--- src/rtl/mem_lsu.sv ---
// Load/store unit between EX and the register file: ALU results pass straight
// through, and loads/stores go to DataMem over a ce/ack handshake with a bus timeout.
module mem_lsu #(
    parameter int DATA_W     = 32,
    parameter int ADDR_W     = 32,
    parameter int REG_ADDR_W = 5,
    parameter int TIMEOUT    = 15
) (
    input  logic                  clk,
    input  logic                  rst,
    input  logic                  req_valid,
    output logic                  req_ready,
    input  logic                  req_mem,
    input  logic                  req_wr,
    input  logic [1:0]            req_size,
    input  logic                  req_signed,
    input  logic [ADDR_W-1:0]     req_addr,
    input  logic [DATA_W-1:0]     req_wdata,
    input  logic [DATA_W-1:0]     req_alu_data,
    input  logic [REG_ADDR_W-1:0] req_rd_addr,
    input  logic                  req_rd_wr,
    output logic                  wb_we,
    output logic [REG_ADDR_W-1:0] wb_addr,
    output logic [DATA_W-1:0]     wb_data,
    output logic                  mem_ce,
    output logic                  mem_wr,
    output logic [ADDR_W-1:0]     mem_addr,
    output logic [DATA_W-1:0]     mem_wdata,
    output logic [DATA_W/8-1:0]   mem_be,
    input  logic [DATA_W-1:0]     mem_rdata,
    input  logic                  mem_ack,
    output logic                  stall,
    output logic                  exc_align,
    output logic                  exc_timeout
);
    localparam int NB    = DATA_W / 8;
    localparam int OFF   = $clog2(NB);
    localparam int CNT_W = (TIMEOUT > 1) ? $clog2(TIMEOUT) : 1;
    localparam logic [CNT_W-1:0] CNT_LAST = (TIMEOUT > 0) ? CNT_W'(TIMEOUT - 1) : '0;

    typedef enum logic {IDLE, ACCESS} state_t;

    state_t                state, stateNxt;
    logic [CNT_W-1:0]      cnt;
    logic [1:0]            lSize;
    logic                  lSigned;
    logic [OFF-1:0]        lLane;
    logic [REG_ADDR_W-1:0] lRdAddr;
    logic                  lRdWr;

    logic [OFF-1:0]        lane;
    logic                  aligned, accept, alignErr, passThru, ackDone, toExp;
    logic [NB-1:0]         beNxt;
    logic [DATA_W-1:0]     wdNxt;
    logic [DATA_W-1:0]     shifted, sizeMask, loadData;
    logic                  signBit;

    assign lane      = req_addr[OFF-1:0];
    assign req_ready = (state == IDLE);
    assign stall     = !req_ready;

    always_comb begin
        aligned = 1'b0;
        case (req_size)
            2'b00:   aligned = 1'b1;
            2'b01:   aligned = !lane[0];
            2'b10:   aligned = (lane == '0);
            default: aligned = 1'b0;
        endcase
    end

    // Byte lanes and replicated store data, so DataMem never needs to shift.
    always_comb begin
        beNxt = '1;
        wdNxt = req_wdata;
        if (req_size == 2'b00) begin
            beNxt = NB'(1) << lane;
            for (int i = 0; i < NB; i++) wdNxt[8*i +: 8] = req_wdata[7:0];
        end else if (req_size == 2'b01) begin
            beNxt = NB'(2'b11) << lane;
            for (int i = 0; i < NB; i++) wdNxt[8*i +: 8] = req_wdata[8*(i%2) +: 8];
        end
    end

    always_comb begin
        shifted  = mem_rdata >> {lLane, 3'b000};
        sizeMask = '1;
        signBit  = 1'b0;
        case (lSize)
            2'b00: begin sizeMask = DATA_W'(8'hFF);    signBit = shifted[7];  end
            2'b01: begin sizeMask = DATA_W'(16'hFFFF); signBit = shifted[15]; end
            default: ;
        endcase
        loadData = (shifted & sizeMask) | ((lSigned && signBit) ? ~sizeMask : '0);
    end

    always_comb begin
        stateNxt = state;
        passThru = (state == IDLE) && req_valid && !req_mem;
        accept   = (state == IDLE) && req_valid && req_mem && aligned;
        alignErr = (state == IDLE) && req_valid && req_mem && !aligned;
        ackDone  = (state == ACCESS) && mem_ack;
        // Ack in the last allowed cycle takes priority over the timeout.
        toExp    = (state == ACCESS) && !mem_ack && (TIMEOUT != 0) && (cnt == CNT_LAST);
        case (state)
            IDLE:    if (accept) stateNxt = ACCESS;
            ACCESS:  if (ackDone || toExp) stateNxt = IDLE;
            default: stateNxt = IDLE;
        endcase
    end

    always_ff @(posedge clk or posedge rst) begin
        if (rst) state <= IDLE;
        else     state <= stateNxt;
    end

    always_ff @(posedge clk or posedge rst) begin
        if (rst) begin
            cnt         <= '0;
            lSize       <= '0;
            lSigned     <= 1'b0;
            lLane       <= '0;
            lRdAddr     <= '0;
            lRdWr       <= 1'b0;
            wb_we       <= 1'b0;
            wb_addr     <= '0;
            wb_data     <= '0;
            mem_ce      <= 1'b0;
            mem_wr      <= 1'b0;
            mem_addr    <= '0;
            mem_wdata   <= '0;
            mem_be      <= '0;
            exc_align   <= 1'b0;
            exc_timeout <= 1'b0;
        end else begin
            wb_we       <= 1'b0;
            exc_align   <= alignErr;
            exc_timeout <= toExp;
            if (passThru) begin
                wb_we   <= req_rd_wr;
                wb_addr <= req_rd_addr;
                wb_data <= req_alu_data;
            end
            if (accept) begin
                mem_ce    <= 1'b1;
                mem_wr    <= req_wr;
                mem_addr  <= {req_addr[ADDR_W-1:OFF], {OFF{1'b0}}};
                mem_be    <= beNxt;
                mem_wdata <= wdNxt;
                cnt       <= '0;
                lSize     <= req_size;
                lSigned   <= req_signed;
                lLane     <= lane;
                lRdAddr   <= req_rd_addr;
                lRdWr     <= req_rd_wr;
            end
            if (ackDone) begin
                mem_ce <= 1'b0;
                if (!mem_wr) begin
                    wb_we   <= lRdWr;
                    wb_addr <= lRdAddr;
                    wb_data <= loadData;
                end
            end else if (toExp) begin
                mem_ce <= 1'b0;
            end else if (state == ACCESS) begin
                cnt <= cnt + 1'b1;
            end
        end
    end
endmodule

--- config.mk ---
export PLATFORM = asap7
export DESIGN_NAME = mem_lsu
export DESIGN_NICKNAME = d
export VERILOG_FILES = /design/src/rtl/mem_lsu.sv
export SDC_FILE = /design/constraint.sdc
export NUM_CORES = 1
export LEC_CHECK = 0
export ABC_AREA = 1
export BUFFER_PORTS_ARGS = -buffer_cell BUFx2_ASAP7_75t_R
export CORE_MARGIN = 1
export CORE_UTILIZATION = 48
export CORNER = WC
export DETAILED_ROUTE_END_ITERATION = 8
export PLACE_DENSITY = 0.79
export SYNTH_ARGS = -nofsm -noshare
export SYNTH_HDL_FRONTEND = slang
export SYNTH_SLANG_ARGS = --single-unit
--- constraint.sdc ---
# times in ps, capacitances in fF
create_clock -name clk -period 650 [get_ports clk]
set_clock_uncertainty 10 [all_clocks]
set_input_delay 97.5 -clock clk [delete_from_list [all_inputs] [get_ports clk]]
set_output_delay 97.5 -clock clk [all_outputs]
set_load 0.5 [all_outputs]
==> results by group <==
Status
  – Status: completed

Clocking
  – CTS buffer count: 17
  – Clock Path Buffers: 2
  – Clock latency on the worst-skew pair: 122 ps
  – CTS Sinks: 124
  – CTS clk-pin slew, worst paths: 22 ps
  – H-tree depth: 4
  – Clock Root Buffer: BUFx4
  – CTS tree: built

Synthesis
  – Top cell type by total area after synthesis: DFFASRHQNx1
  – Count leader, synth: INVx1
  – Synth warn: 1
  – Synth Register Bits: 124
  – Synthesized instance count: 804
  – Post-Syn Area: 106 µm²
  – Async SR Flop Fraction: 100%
  – Sequential fraction of the synthesis area: 44.4%
  – Top cell type's share of synthesized area: 44.4%
  – Top post-synthesis cells by count: INVx1 (169), DFFASRHQNx1 (124), AOI21x1 (98)
  – Main synth FF type: DFFASRHQNx1
  – Average size of a mapped cell: 0.132 µm²
  – Netlist cell types: 28
  – Top area cells in the synthesized netlist: DFFASRHQNx1 (44%), AOI21x1 (11%), NAND2x1 (7.0%)

Detailed routing
  – Final wirelength: 2430 µm
  – Initial drt markers: 144
  – Drt first pass iters: 3
  – # DRC: 0
  – Via density: 6.26
  – Post-route ant nets: 0
  – Vias: 8,367
  – Wirelength per Cell: 1.82 µm

Setup path
  – CP arrival: 585 ps
  – Worst Reg-to-Reg Cells: 6
  – Critical path launch point type: flop
  – Max FO, Critical Path: 35
  – CP Capture Type: flop
  – Critical path class: reg2reg
  – CP Data Required Time: 727 ps

Power
  – Leakage power: 1.31 µW
  – Cell Pwr Density: 4690 mW/mm²
  – Worst VDD drop: 1750 µV
  – Final Power: 652 µW

STA
  – Fmax achieved: 1.97 GHz
  – Fin crit period: 508 ps
  – Final worst slack: 142 ps
  – Setup total negative slack: 0 ps
  – Setup violators final: 0
  – Fin. Hold Viols: 0
  – Worst-margin pin slew: 259 ps
  – Max transition margin: 19.2%
  – RSZ-0062 raised after global routing: false
  – Period Utilization, post-route: 78.2%
  – Final slew viol count: 0

Layout
  – Diodes inserted: 0
  – Nets: 1,358
  – Synthesis-to-finish area growth: 31.3%
  – Finished Layout Cells: 1,336
  – Share of layout cells above drive strength 1: 34.9%

Hold path
  – Min-Delay Path Class: in2reg
  – Worst hold path depth: 3

Place
  – Buffers added on ports: 252
  – Routability cong.: 0.591
  – Dpl hpwl: 1840 µm
  – Placed cell count: 1,251
  – DP Worst Slack: 87.5 ps

Global route
  – First-pass GRT wire length: 3830 µm
  – Vias in the first global route: 7,878
  – GRT Resource Usage Total: 10.5%
  – Largest net degree at the start of global routing: 81
  – GRT Residual Overflow: 0

Die
  – Chip Height: 16.9 µm
  – Ports: 255
  – Die area: 284 µm²
  – Initial Utilization: 49.1%
  – CORE AREA: 216 µm²
  – Rows: 54
  – Die width: 16.9 µm

Job
  – Max Cap Viol: 0
final cells by class:
type                            instances  area [µm²]
Sequential cell                       124        47.0
Timing Repair Buffer                  317        23.4
Tie cell                              126        5.51
Tap cell                              108        3.15
Fill cell                            1179        76.6
Inverter                              175        7.81
Clock buffer                           20        3.82
Multi-Input combinational cell        454        46.3
Clock inverter                         12        2.08
per-stage QoR:
stage	utilization (%)	hold WS [ps]	cell area, µm²
6_report	64.5	4.49	139
5_1_grt	64.5	0.408	139
4_1_cts	64.4	0.440	139
3_5_place_dp	59.9	73.9	129
3_3_place_gp	59.9	73.8	129
2_1_floorplan	-	70.7	111
what timing repair did:
item                                   CTS  global route
hold buffers                            51             2
gates resized for setup                  0             0
setup buffers                            0             0
endpoints found under the hold margin   52             2
report_power, final:
part	internal, µW	switching (µW)
clock	104	82.9
sequential	214	22.1
combinational	106	122
total	424	227
path summary, 6_finish.rpt:
check / start / endpoint / slack (ps)
min in group asynchronous: rst / mem_addr[25] / 12
worst min register to register: mem_addr[17] / mem_addr[17] / 73
worst min-delay path: req_size[0] / lSize[0] / 4
worst max-delay path: lLane[0] / wb_data[11] / 142
max in group asynchronous: rst / lLane[0] / 422
worst max register to register: lLane[0] / wb_data[11] / 142
layout by cell type (no fill, tap or decap):
master        netlist  layout
AND2x2             11      11
AND3x1              5       5
AO21x1             49      49
AO221x1             5       5
AO32x1              1       1
AOI211x1            1       1
AOI21x1            98      98
AOI22x1             8       8
BUFx10              0      17
BUFx2              27     313
BUFx3               7       1
BUFx4               0       1
BUFx5               0       1
BUFx6f              1       3
BUFx8               0       1
CKINVDCx5p33        0       3
CKINVDCx6p67        0       1
DFFASRHQNx1       124     124
INVx1             169     168
INVx2               5       5
INVx3               1       3
INVx4               0       2
INVx5               0       2
INVx6               0       3
NAND2x1            85      85
NAND2x2             2       2
NOR2x1             62      62
OA211x2             9       9
OA21x2             49      49
OAI21x1            58      58
OR3x1               9       9
OR4x1               1       1
TIEHIx1             1     124
TIELOx1             1       2
XNOR2x2             1       1
routing by layer:
metal	wire, µm	global-route usage [%]
M7	0	0
M6	0	0
M5	142	3.90
M4	285	4.47
M3	1160	20.5
M2	835	22.7
logic make-up (layout without fill, tap and decap cells):
group	after synthesis	count (layout)	share of synthesized area [%]
xor+xnor	1	1	0.151
simple gates	175	175	14.6
compound gates	278	278	29.0
buf+inv	224	524	11.8
flops	124	124	44.4
other cells	2	126	0.0826
worst max-delay path: stages (launching register included):
cell	delay [ps]
DFFASRHQNx1	130
BUFx2	151
AND2x2	62
INVx1	17
AO21x1	36
OA21x2	42
AOI21x1	17
sequential cells by signal, summed over array words and instances, names as in the netlist, 2 cells and up:
signal / cells
mem_wdata: 32
wb_addr: 5
mem_addr: 30
cnt: 4
wb_data: 32
lLane: 2
lSize: 2
mem_be: 4
lRdAddr: 5
Note: power is estimated with default switching activity, not from simulation.
